[config.mk]
export PLATFORM = asap7
export DESIGN_NAME = stage_sequencer
export DESIGN_NICKNAME = d
export VERILOG_FILES = /design/src/rtl/proc_pkg.sv /design/src/rtl/mem_timeout_counter.sv /design/src/rtl/stage_sequencer.sv
export SDC_FILE = /design/constraint.sdc
export NUM_CORES = 1
export LEC_CHECK = 0
export ABC_AREA = 1
export BUFFER_PORTS_ARGS = -buffer_cell BUFx4_ASAP7_75t_R
export CAP_MARGIN = 20
export CORE_ASPECT_RATIO = 1.25
export CORE_MARGIN = 1.2
export CORE_UTILIZATION = 40
export CORNER = TC
export CTS_BUF_LIST = BUFx2_ASAP7_75t_R BUFx4_ASAP7_75t_R BUFx8_ASAP7_75t_R
export DETAILED_ROUTE_END_ITERATION = 6
export PLACE_DENSITY = 0.74
export SETUP_SLACK_MARGIN = 5.0
export SLEW_MARGIN = 25
export SYNTH_ARGS = -nofsm -noshare
export SYNTH_HDL_FRONTEND = slang
export SYNTH_SLANG_ARGS = --single-unit
export TNS_END_PERCENT = 5
[constraint.sdc]
# times in ps, capacitances in fF
create_clock -name clk -period 360 [get_ports clk]
set_clock_uncertainty 20 [all_clocks]
set_input_delay 72 -clock clk [delete_from_list [all_inputs] [get_ports clk]]
set_output_delay 72 -clock clk [all_outputs]
set_load 3 [all_outputs]
[src/rtl/proc_pkg.sv]
// Shared encodings for the instruction stage sequencer.
// States, opcode constants, error codes and opcode classes.
package proc_pkg;

  typedef enum logic [2:0] {
    ST_IDLE      = 3'd0,
    ST_FETCH     = 3'd1,
    ST_DECODE    = 3'd2,
    ST_EXECUTE   = 3'd3,
    ST_MEMORY    = 3'd4,
    ST_WRITEBACK = 3'd5,
    ST_HALT      = 3'd6
  } state_t;

  typedef enum logic [1:0] {
    CLS_ALU,
    CLS_LOAD,
    CLS_STORE,
    CLS_BRANCH
  } opclass_t;

  localparam logic [6:0] OP_HALT   = 7'b0000000;
  localparam logic [6:0] OP_RTYPE  = 7'b0110011;
  localparam logic [6:0] OP_ITYPE  = 7'b0010011;
  localparam logic [6:0] OP_LOAD   = 7'b0000011;
  localparam logic [6:0] OP_STORE  = 7'b0100011;
  localparam logic [6:0] OP_BRANCH = 7'b1100011;

  localparam logic [1:0] ERR_NONE    = 2'b00;
  localparam logic [1:0] ERR_ILLEGAL = 2'b01;
  localparam logic [1:0] ERR_MEM_TO  = 2'b10;
  localparam logic [1:0] ERR_MISALGN = 2'b11;

  function automatic logic misaligned(input logic [31:0] addr);
    return addr[1:0] != 2'b00;
  endfunction

endpackage

[src/rtl/mem_timeout_counter.sv]
// Counts MEMORY-state cycles; expired marks the LIMIT-th one.
// Ports: clk, rst (async), clr (sync), en, expired.
module mem_timeout_counter #(
  parameter int unsigned LIMIT = 15
) (
  input  logic clk,
  input  logic rst,
  input  logic clr,
  input  logic en,
  output logic expired
);

  localparam int W = (LIMIT > 1) ? $clog2(LIMIT + 1) : 1;
  localparam logic [W-1:0] LAST = W'(LIMIT - 1);

  logic [W-1:0] cnt;

  // cnt holds the number of MEMORY cycles already completed,
  // so expired is high during the LIMIT-th cycle.
  always_ff @(posedge clk or posedge rst) begin
    if (rst)
      cnt <= '0;
    else if (clr)
      cnt <= '0;
    else if (en && cnt != LAST)
      cnt <= cnt + 1'b1;
  end

  assign expired = en && (cnt == LAST);

endmodule

[src/rtl/stage_sequencer.sv]
// Multi-cycle instruction stage sequencer with pc and retire count.
// Ports: run/halt_req control, opcode/branch/imm/mem_ready inputs,
// one-hot stage enables, pc, state, halted, err, instr_count.
module stage_sequencer
  import proc_pkg::*;
#(
  parameter int unsigned MEM_TIMEOUT = 15,
  parameter logic [31:0] RESET_PC    = 32'h0
) (
  input  logic        clk,
  input  logic        rst,
  input  logic        run,
  input  logic        halt_req,
  input  logic [6:0]  opcode,
  input  logic        branch_taken,
  input  logic [63:0] imm,
  input  logic        mem_ready,
  output logic        fetch_en,
  output logic        decode_en,
  output logic        execute_en,
  output logic        mem_en,
  output logic        wb_en,
  output logic [31:0] pc,
  output logic [2:0]  state,
  output logic        halted,
  output logic [1:0]  err,
  output logic [31:0] instr_count
);

  state_t      cur, nxt;
  opclass_t    cls, cls_next;
  logic        cls_wr;
  logic        retire;
  logic [31:0] pc_next;
  logic [31:0] target;
  logic        err_wr;
  logic [1:0]  err_code;
  logic        mem_clr;
  logic        expired;
  logic        unused_imm_hi;

  assign unused_imm_hi = ^imm[63:32];
  assign target        = pc + imm[31:0];
  assign mem_clr       = (cur == ST_EXECUTE) && (nxt == ST_MEMORY);

  mem_timeout_counter #(
    .LIMIT(MEM_TIMEOUT)
  ) u_timeout (
    .clk    (clk),
    .rst    (rst),
    .clr    (mem_clr),
    .en     (cur == ST_MEMORY),
    .expired(expired)
  );

  always_ff @(posedge clk or posedge rst) begin
    if (rst) cur <= ST_IDLE;
    else     cur <= nxt;
  end

  always_comb begin
    nxt      = cur;
    retire   = 1'b0;
    pc_next  = pc + 32'd4;
    cls_wr   = 1'b0;
    cls_next = cls;
    err_wr   = 1'b0;
    err_code = ERR_NONE;
    case (cur)
      ST_IDLE: if (run) nxt = ST_FETCH;
      ST_FETCH: nxt = ST_DECODE;
      ST_DECODE: begin
        nxt    = ST_EXECUTE;
        cls_wr = 1'b1;
        case (opcode)
          OP_RTYPE,
          OP_ITYPE:  cls_next = CLS_ALU;
          OP_LOAD:   cls_next = CLS_LOAD;
          OP_STORE:  cls_next = CLS_STORE;
          OP_BRANCH: cls_next = CLS_BRANCH;
          OP_HALT: begin
            cls_wr = 1'b0;
            nxt    = ST_HALT;
            err_wr = 1'b1;
          end
          default: begin
            cls_wr   = 1'b0;
            nxt      = ST_HALT;
            err_wr   = 1'b1;
            err_code = ERR_ILLEGAL;
          end
        endcase
      end
      ST_EXECUTE: begin
        case (cls)
          CLS_ALU:   nxt = ST_WRITEBACK;
          CLS_LOAD,
          CLS_STORE: nxt = ST_MEMORY;
          default: begin
            if (branch_taken && misaligned(target)) begin
              nxt      = ST_HALT;
              err_wr   = 1'b1;
              err_code = ERR_MISALGN;
            end else begin
              retire = 1'b1;
              if (branch_taken) pc_next = target;
            end
          end
        endcase
      end
      ST_MEMORY: begin
        if (mem_ready) begin
          if (cls == CLS_LOAD) nxt = ST_WRITEBACK;
          else                 retire = 1'b1;
        end else if (expired) begin
          nxt      = ST_HALT;
          err_wr   = 1'b1;
          err_code = ERR_MEM_TO;
        end
      end
      ST_WRITEBACK: retire = 1'b1;
      ST_HALT: nxt = ST_HALT;
      default: begin
        nxt      = ST_HALT;
        err_wr   = 1'b1;
        err_code = ERR_ILLEGAL;
      end
    endcase
    if (retire) nxt = halt_req ? ST_IDLE : ST_FETCH;
  end

  always_ff @(posedge clk or posedge rst) begin
    if (rst) begin
      pc          <= RESET_PC;
      instr_count <= '0;
      err         <= ERR_NONE;
      cls         <= CLS_ALU;
    end else begin
      if (retire) begin
        pc          <= pc_next;
        instr_count <= instr_count + 32'd1;
      end
      if (err_wr) err <= err_code;
      if (cls_wr) cls <= cls_next;
    end
  end

  always_comb begin
    fetch_en   = 1'b0;
    decode_en  = 1'b0;
    execute_en = 1'b0;
    mem_en     = 1'b0;
    wb_en      = 1'b0;
    case (cur)
      ST_FETCH:     fetch_en   = 1'b1;
      ST_DECODE:    decode_en  = 1'b1;
      ST_EXECUTE:   execute_en = 1'b1;
      ST_MEMORY:    mem_en     = 1'b1;
      ST_WRITEBACK: wb_en      = 1'b1;
      default: ;
    endcase
  end

  assign state  = cur;
  assign halted = (cur == ST_HALT);

endmodule

Word level (Yosys, flattened, before mapping)
Index checks and enable logic that the tools add are counted.

Add/subtract/negate cells: 4. Eq/ne operators: 16. Multiplexer cells: 41. Reduce and logical (&&, ||, !) cells: 17.

Operator list (count): 32-bit 2-to-1 mux (4); 32-bit by 1-bit adder with 32-bit output (second input constant) (1); 32-bit by 3-bit adder with 32-bit output (second input constant) (1); 32-bit adder (1); 3-bit 2-to-1 mux (7); 1-bit 2-to-1 mux (18); 3-bit case mux with 6 select lines (1); 2-bit case mux with 4 select lines (2); 7-bit by 6-bit == test with 1-bit output (second input constant) (2); 3-bit == test (second input constant) (4); 2-bit 2-to-1 mux (4); 4-bit 2-to-1 mux (2); 7-bit by 2-bit == test with 1-bit output (second input constant) (1); 7-bit by 5-bit == test with 1-bit output (second input constant) (1); 7-bit == test (second input constant) (1); 7-bit logical NOT (1); 3-bit by 2-bit == test with 1-bit output (second input constant) (2); 3-bit case mux with 2 select lines (1); 6-bit OR reduction (1); 5-bit OR reduction (1); 4-bit by 1-bit adder with 4-bit output (second input constant) (1); 4-bit == test (second input constant) (1); 1-bit logical AND (4); 4-bit != test (second input constant) (1); 13 further kinds (15).

Register bits after elaboration: 75. Bits of input ports: 77. Output and inout bits: 75. Word-level logic and storage cells: 84.

Longest topological paths before layout
Gate-level depths: netlist of the first run.

Depth in word-level cells: 10. Depth in mapped cells: 13. Mapped depth without buffers: 13.

Hierarchy
From an unflattened synthesis of the first run, not the netlist that was laid out.

Cells, all modules: 924. Area total of the unflattened synthesis: 107.979 µm².

Modules (own cells, without submodules): stage_sequencer (times used 1, cells each 895, area each 104.014 µm², sequential area each 26.157 µm²); mem_timeout_counter (times used 1, cells each 29, area each 3.966 µm², sequential area each 1.516 µm²).

Worst setup path after synthesis of the first run
OpenSTA, ideal clock, no wires.

Path type: flip-flop to flip-flop. Start: register cur[2], in the netlist state[2]. End: register instr_count[21]. Library setup time: 18.9 ps. Arrival: 319.9 ps. Required time: 321.1 ps. Slack: 1.3 ps. Stages on the path, launching flop included: 12. Path buffers: 2. Clock period less this slack: 358.7 ps. Cells stage by stage: DFFASRHQNx1 INVx4 AND3x1 BUFx6f AND3x4 NOR2x2 NAND2x2 BUFx12f AND3x4 AND2x4 NAND3x1 XOR2x2.

Cells in the longest elaborated chain, start to end: 2.

Ends and longest elaborated chain: start, declared (line stage_sequencer.sv:30) `state_t cur, nxt;`; start signal, assigned (line stage_sequencer.sv:58) `else cur <= nxt;`; 3-bit == test or 3-bit by 2-bit == test with 1-bit output (tied branches) (line stage_sequencer.sv:69) `case (cur)`; 1-bit case mux with 3 select lines * (line stage_sequencer.sv:69); end signal, assigned (line stage_sequencer.sv:141) `instr_count <= instr_count + 32'd1;`; end, declared (line stage_sequencer.sv:27) `output logic [31:0] instr_count`.

Mark *: on every way between the ends. The rest lies on a longest branch, timed or not. A chain may end at the register's enable or synchronous reset.

Final worst setup path of the first run
Start: register cur[2], in the netlist state[2]. End: register instr_count[5].

The elaborated chain is that of the path after synthesis.

==> results.toml, run 1 <==
[clocking]
clock_path_buffers = 2
cts_num_sinks = 73
cts_tree = "built"
clockRootBuffer = "BUFx4_ASAP7_75t_R"
clock_transition_at_the_registers_of_the_reported_paths_ps = 25
clkLatencyLatePin_ps = 67
cts-htree-levels = 3
cts_buffers = 9

[synthesis]
ys_async_sr_fraction = 1.00
yosys-top-cells-area = "DFFASRHQNx1_ASAP7_75t_R, NOR2x1_ASAP7_75t_R, AOI21x1_ASAP7_75t_R"
ys_seq_elements = 73
netlist_top_cells_count = "INVx1_ASAP7_75t_R, NOR2x1_ASAP7_75t_R, NAND2x1_ASAP7_75t_R, AOI21x1_ASAP7_75t_R, DFFASRHQNx1_ASAP7_75t_R"
synth_top_area_share = 0.250
synthCells = 937
synth_area_um2 = 111
synth_xor_xnor_area_share = 0.0988
synth_comb_area_leader = "simple AND/OR/NAND/NOR gates"
syn_avg_cell_area_um2 = 0.118
synth_adder_area_share = 0.00184
ys_warn_count = 1
seq_total_area_yosys = 0.250
synth.distinct_cells = 43
synth-simple-area-share = 0.314
yosys_most_used_dff = "DFFASRHQNx1_ASAP7_75t_R"
synth_most_common_cell = "INVx1_ASAP7_75t_R"
synth_compound_gate_area_share = 0.239
yosys.area.top_type = "DFFASRHQNx1_ASAP7_75t_R"

[cells_and_area]
post_route_cells_drive_above_1_share = 0.363
area.growth.synth_to_final_pct = 25.2
finalInstanceArea_um2 = 139
fin_cells = 1363
n_antenna_cell = 0
finalNetCount = 1300

[power]
switching_share = 0.485
power.share.sequential = 0.202
static-leakage-power_nw = 120
power_per_cell_area_nw_per_um2 = 14200
internal-power_mw = 1.02
comb_power_share = 0.721
max-vdd-ir-drop_mv = 3.78
clock_power_share = 0.077
power.net_switching_mw = 0.955

[global_routing]
maximum_number_of_pins_on_one_net_before_global_route_repair = 47
use_m4 = 0.0178
grt_usage = 0.0862
groute.layer.m3.usage = 0.204
grt.overflow.total = 0
first_global_vias = 8650
grt_pass1_wl_um = 4050
grt.busiest_layer = "M3"
globalRoutem2Util = 0.167

[floorplan]
die_height_um = 21.0
boundaryPins = 152
num_rows = 68
fp.dieArea_um2 = 363
starting_utilization_of_the_core_area = 0.408
core_area_um2 = 272
die_x_um = 17.3

[drt]
wl_per_cell_um = 1.86
postRouteWirelength_um = 2530
antenna_violating_nets_post_route = 0
detailroute.wirelength.m4_um = 148
detailedRoute.firstIterationViolations = 74
wl_m3_um = 1440
drt_first_pass_iters = 4
route.vias.total = 8615
wl_m2_um = 849
remaining_drc_errors = 0
vias_per_inst = 6.32

[flow_run]
cap_viol_max_count = 0

[sta]
period_needed_ps = 352
final.setup.worst_slack_ps = 8.05
rsz_0062_raised_after_global_routing = "true"
worst_slew_margin_rel = 0.704
setup_tns_ps = 0
layout_worst_path_cycle_share = 0.978
tightest_slew_ps = 94.6
timing.final.setup_violations = 0
final_hold_viol_count = 0
hold_ws_ps = 13.8
final-max-slew-violation-count = 0
highest_clock_rate_mhz = 2840

[placed_design]
port_buffers = 117
dpl-instance-area_um2 = 137
detailedPlace.worstSlack_ps = -12.9
detailed_place_hpwl_um = 2160
gp_congestion = 0.560
placed_cells = 1342

[critical_path]
critical_path_start_end_classification = "reg -> reg"
cp_max_fanout = 7
worstSetupStartpointType = "flip-flop"
capturing_element_type_of_the_critical_path = "flip-flop"
critical_path_arrival_ps = 380
required_ps = 388

[min_path]
min-delay-path-class = "in -> reg"

[status]
outcome = "finished, final reports clean"
-- cell families (layout without fill, tap and decap cells) --
group | Yosys count | count (layout)
AND/OR/NAND/NOR | 363 | 363
AO/OA/AOI/OAI | 238 | 238
buffers and inverters | 192 | 408
flip-flops | 73 | 73
XOR/XNOR | 68 | 68
other | 2 | 76
adder cells (fa/ha/maj) | 1 | 1
-- flip-flops by register name, summed over array words and instances, names as in the netlist --
signal	cells
instr_count	32
cls	2
err	2
state	3
pc	30
u_timeout.cnt	4
-- cells in the final DEF, fill, tap and decap left out, types with 3 or more instances in the layout --
cell type	synthesis	routed
NAND2x2_ASAP7_75t_R	10	10
BUFx4_ASAP7_75t_R	0	126
OA22x2_ASAP7_75t_R	4	4
AND2x2_ASAP7_75t_R	50	50
AOI21x1_ASAP7_75t_R	81	81
BUFx6f_ASAP7_75t_R	6	9
INVx4_ASAP7_75t_R	2	3
INVx1_ASAP7_75t_R	143	142
OR3x1_ASAP7_75t_R	22	22
XOR2x2_ASAP7_75t_R	41	41
NOR2x1_ASAP7_75t_R	111	111
AND3x4_ASAP7_75t_R	5	5
NAND2x1_ASAP7_75t_R	85	85
NOR2x2_ASAP7_75t_R	5	5
BUFx3_ASAP7_75t_R	8	99
INVx2_ASAP7_75t_R	13	16
AND4x1_ASAP7_75t_R	10	10
OA21x2_ASAP7_75t_R	31	31
DFFASRHQNx1_ASAP7_75t_R	73	73
OR5x1_ASAP7_75t_R	3	3
NAND3x1_ASAP7_75t_R	8	8
OAI21x1_ASAP7_75t_R	67	67
XNOR2x2_ASAP7_75t_R	24	24
NOR3x1_ASAP7_75t_R	6	6
AO21x1_ASAP7_75t_R	43	43
AND3x1_ASAP7_75t_R	37	37
INVx3_ASAP7_75t_R	6	8
TIEHIx1_ASAP7_75t_R	1	74
AOI22x1_ASAP7_75t_R	9	9
OR2x2_ASAP7_75t_R	5	5
-- per-layer routing --
layer,up-vias,share of wire
M7,-,0
M5,2,0.039
M1,3473,-
M3,334,0.57
M6,0,0
M4,104,0.058
M2,4702,0.34
-- metrics by stage --
stage / total power [mW] / util
2_1_floorplan: 1.46 / -
3_3_place_gp: 1.81 / 0.504
3_5_place_dp: 1.82 / 0.504
4_1_cts: 1.97 / 0.510
5_1_grt: 2.05 / 0.511
6_report: 1.97 / 0.511
-- power groups by stage --
stage	Sequential [mW]	Combinational (mW)	Clock, mW
global route	0.405	1.49	0.162
floorplan	0.402	1.05	0
CTS	0.399	1.42	0.153
finish	0.399	1.42	0.151
global placement	0.406	1.40	0
detailed placement	0.407	1.41	0
-- what timing repair did --
| item | 4_1_cts | 5_1_grt |
|---|---|---|
| endpoints found under the setup margin | 4 | 22 |
| cloned | 0 | 0 |
| hold buffers | 1 | 1 |
| gates resized for setup | 1 | 0 |
| pin swaps | 0 | 3 |
| setup buffers | 1 | 2 |
| hold endpoints to repair | 1 | 1 |
-- path summary, 6_finish.rpt --
kind	from	end	slack [ps]	cells after the start
setup / recovery	state[2]	instr_count[5]	8	11
hold / removal	halt_req	state[0]	14	4
setup reg to reg	state[2]	instr_count[5]	8	11
hold reg to reg	instr_count[31]	instr_count[31]	38	1
max in group asynchronous	rst	pc[2]	229	5
min in group asynchronous	rst	instr_count[12]	21	4
-- critical path, cell delays in order (launching register included) --
cell,delay (ps)
DFFASRHQNx1_ASAP7_75t_R,80
INVx4_ASAP7_75t_R,16
AND3x1_ASAP7_75t_R,31
AND3x4_ASAP7_75t_R,30
NOR2x2_ASAP7_75t_R,11
NAND2x2_ASAP7_75t_R,26
NAND2x1_ASAP7_75t_R,20
NOR2x1_ASAP7_75t_R,23
NAND2x2_ASAP7_75t_R,16
NOR2x2_ASAP7_75t_R,16
NAND2x1_ASAP7_75t_R,11
XOR2x2_ASAP7_75t_R,33
-- final cells by class --
class                           count  area [um^2]
Tie cell                           76         3.32
Inverter                          164         7.64
Multi-Input combinational cell    670         72.5
Clock buffer                        9        0.919
Fill cell                        1451          133
Tap cell                          136         3.97
Sequential cell                    73         27.7
Clock inverter                      7        0.554
Timing Repair Buffer              228         22.2
Power figures use the tool's default switching activity.
==> run 2, diff against run 1 <==
--- a/config.mk
+++ b/config.mk
@@ -13,11 +13,14 @@
 export CORE_UTILIZATION = 40
 export CORNER = TC
 export CTS_BUF_LIST = BUFx2_ASAP7_75t_R BUFx4_ASAP7_75t_R BUFx8_ASAP7_75t_R
+export CTS_CLUSTER_SIZE = 10
 export DETAILED_ROUTE_END_ITERATION = 6
 export PLACE_DENSITY = 0.74
 export SETUP_SLACK_MARGIN = 5.0
-export SLEW_MARGIN = 25
+export SLEW_MARGIN = 40
 export SYNTH_ARGS = -nofsm -noshare
 export SYNTH_HDL_FRONTEND = slang
+export SYNTH_HIERARCHICAL = 1
+export SYNTH_MINIMUM_KEEP_SIZE = 0
 export SYNTH_SLANG_ARGS = --single-unit
 export TNS_END_PERCENT = 5
==> run 2 against run 1 <==
The flow now finishes with violations (setup timing). Routed wire length shrank 0.79%. Clock power up 13%. Critical path type unchanged. Count of clock-buffer cells in the layout did not move.
==> results.toml, run 2 <==
[status]
outcome = "finished with violations"
violations_in_the_final_reports = "setup timing"

[floorplan]
die_x_um = 17.1
core_area_um2 = 265
num_rows = 67
die_height_um = 20.8
boundaryPins = 152
starting_utilization_of_the_core_area = 0.408
fp.dieArea_um2 = 355

[cells_and_area]
reg_top3 = "instr_count (32), pc (30), u_timeout/cnt (4)"
area.sequential_um2 = 27.7
top_register = "instr_count"
largest_register_ff_count = 32
finalNetCount = 1332
multi_input_logic_area_um2 = 70.2
fin_cells = 1393
layout.cells.most_common_list = "INVx1_ASAP7_75t_R, BUFx3_ASAP7_75t_R, BUFx4_ASAP7_75t_R"
fillCellCount = 1415
area.growth.synth_to_final_pct = 30.8
mostFrequentLayoutCell = "INVx1_ASAP7_75t_R"
post_route_cells_drive_above_1_share = 0.393
n_antenna_cell = 0

[synthesis]
synth_area_um2 = 108
yosys.area.top_type = "DFFASRHQNx1_ASAP7_75t_R"
ys_seq_elements = 73
ys_warn_count = 33
synth_top_area_share = 0.256
seq_total_area_yosys = 0.256
yosys-top-cells-area = "DFFASRHQNx1_ASAP7_75t_R, NOR2x1_ASAP7_75t_R, AOI21x1_ASAP7_75t_R"
ys_async_sr_fraction = 1.00
netlist_top_cells_count = "INVx1_ASAP7_75t_R, NOR2x1_ASAP7_75t_R, NAND2x1_ASAP7_75t_R, DFFASRHQNx1_ASAP7_75t_R"
syn_avg_cell_area_um2 = 0.117
yosys_most_used_dff = "DFFASRHQNx1_ASAP7_75t_R"
synth.distinct_cells = 44
synth_most_common_cell = "INVx1_ASAP7_75t_R"
synthCells = 924

[drt]
detailedRoute.firstIterationViolations = 155
vias_per_inst = 6.28
remaining_drc_errors = 0
route.vias.total = 8754
wl_per_cell_um = 1.80
antenna_violating_nets_post_route = 0
postRouteWirelength_um = 2510
drt_first_pass_iters = 4

[global_routing]
maximum_number_of_pins_on_one_net_before_global_route_repair = 42
grt_pass1_wl_um = 4020
grt.overflow.total = 0
globalRoutem2Util = 0.181
groute.layer.m3.usage = 0.196
grt_usage = 0.0878
use_m4 = 0.0192
grt.busiest_layer = "M3"
first_global_vias = 8449

[critical_path]
timing.critical_path.slowest_stage_cell = "DFFASRHQNx1_ASAP7_75t_R"
capturing_element_type_of_the_critical_path = "flip-flop"
crit_chain = "XNOR2x2 -> NAND2x1 -> NOR2x1 -> AND2x2 -> INVx1 -> OAI21x1 -> BUFx3 -> XOR2x2 -> AO21x1 -> OA21x2"
crit_family = "XOR/XNOR gates"
cp_depth = 10
critical_path.n_buffers_inverters = 2
critical_path_arrival_ps = 393
worst_r2r_startpoint = "pc[7]"
slowest_delay_ps = 79
timing.reg2reg.worst_path_depth = 10
cp_max_fanout = 5
r2r_setup_slack_ps = -3
critical_path_start_end_classification = "reg -> reg"
required_ps = 390
worstSetupStartpointType = "flip-flop"
r2r_end = "pc[15]"

[clocking]
clkLatencyLatePin_ps = 68
cts-htree-levels = 3
cts_num_sinks = 73
clock_transition_at_the_registers_of_the_reported_paths_ps = 31
cts_buffers = 9
cts_tree = "built"
clock_path_buffers = 2
clockRootBuffer = "BUFx4_ASAP7_75t_R"

[placed_design]
detailedPlace.worstSlack_ps = -27.5
placed_cells = 1366
port_buffers = 117
gp_congestion = 0.569
detailed_place_hpwl_um = 2120

[sta]
rsz_0062_raised_after_global_routing = "true"
timing.final.setup_violations = 1
final.setup.worst_slack_ps = -2.53
highest_clock_rate_mhz = 2760
tightest_slew_ps = 142
final-max-slew-violation-count = 0
period_needed_ps = 363
worst_slew_margin_rel = 0.555
final_hold_viol_count = 0
layout_worst_path_cycle_share = 1.01

[min_path]
min-delay-path-class = "in -> async"

[power]
static-leakage-power_nw = 131
power_per_cell_area_nw_per_um2 = 10600
max-vdd-ir-drop_mv = 3.75

[flow_run]
cap_viol_max_count = 0
run 2: cell types whose count changed in the layout (fill, tap and decap cells not counted), moves of 10 or more:
| cell | before | now |
|---|---|---|
| AOI21x1_ASAP7_75t_R | 81 | 71 |
| BUFx3_ASAP7_75t_R | 99 | 137 |
| OR3x1_ASAP7_75t_R | 22 | 7 |
| NOR2x1_ASAP7_75t_R | 111 | 100 |
| AND2x2_ASAP7_75t_R | 50 | 61 |
| AND3x1_ASAP7_75t_R | 37 | 24 |
| INVx1_ASAP7_75t_R | 142 | 154 |
run 2: where the power goes:
group / total, mW / internal (mW) / switching, mW
clock network: 0.170 / 0.0583 / 0.112
registers: 0.329 / 0.273 / 0.0557
logic: 0.999 / 0.473 / 0.527
run 2: timing repair:
action,4_1_cts,5_1_grt
endpoints found under the hold margin,5,0
setup buffers,4,5
cloned,0,0
endpoints found under the setup margin,10,31
resized for setup,1,11
pin swaps,2,16
hold buffers,2,0
run 2: through the flow:
step | instance area, um^2 | power (mW) | util | setup TNS, ps | hold WS (ps)
2_1_floorplan | 111 | 1.02 | - | -62.0 | 36.1
3_3_place_gp | 138 | 1.31 | 0.519 | -330 | 37.8
3_5_place_dp | 138 | 1.31 | 0.519 | -403 | 38.4
4_1_cts | 140 | 1.49 | 0.529 | 0 | 5.05
5_1_grt | 141 | 1.56 | 0.533 | -61.1 | 4.50
6_report | 141 | 1.50 | 0.533 | -2.53 | 7.78
run 2: kinds of logic after synthesis:
kind of cell / after synthesis / share of synthesized area
AOI/OAI and AO/OA: 241 / 0.246
and+or+nand+nor: 343 / 0.298
xor gates and xnor gates: 65 / 0.0967
DFF: 73 / 0.256
buffers and inverters: 196 / 0.0976
other: 3 / 0.00122
adders and majority gates: 3 / 0.00432
run 2: layout make-up:
cell class / instances / share of cell area
flip-flops and latches: 73 / 0.196
tie cells: 76 / 0.0235
well taps: 134 / 0.0277
clock buffers: 9 / 0.00650
clock inverters: 7 / 0.00836
inverters: 172 / 0.0562
multi-input cells: 652 / 0.497
repair buffers: 270 / 0.185
run 2: worst max path at each step:
stage / startpoint / slack (ps) / endpoint
after detailed placement: imm[2] / -27 / pc[31]
final: pc[7] / -3 / pc[15]
after CTS: state[1] / 2 / decode_en
after floorplan: state[2] / -14 / u_timeout/cnt[0]
after global routing: pc[2] / -12 / pc[15]
after global placement: imm[2] / -25 / pc[31]
run 2: worst min-delay path: cells and delay by family:
kind | cells | cell delay [ps]
buffers and inverters | 3 | 57
run 2: per-layer routing:
metal | wire, um | share of wire
M5 | 96 | 0.038
M2 | 828 | 0.33
M4 | 223 | 0.089
M6 | 0 | 0
M3 | 1370 | 0.54
M7 | 0 | 0
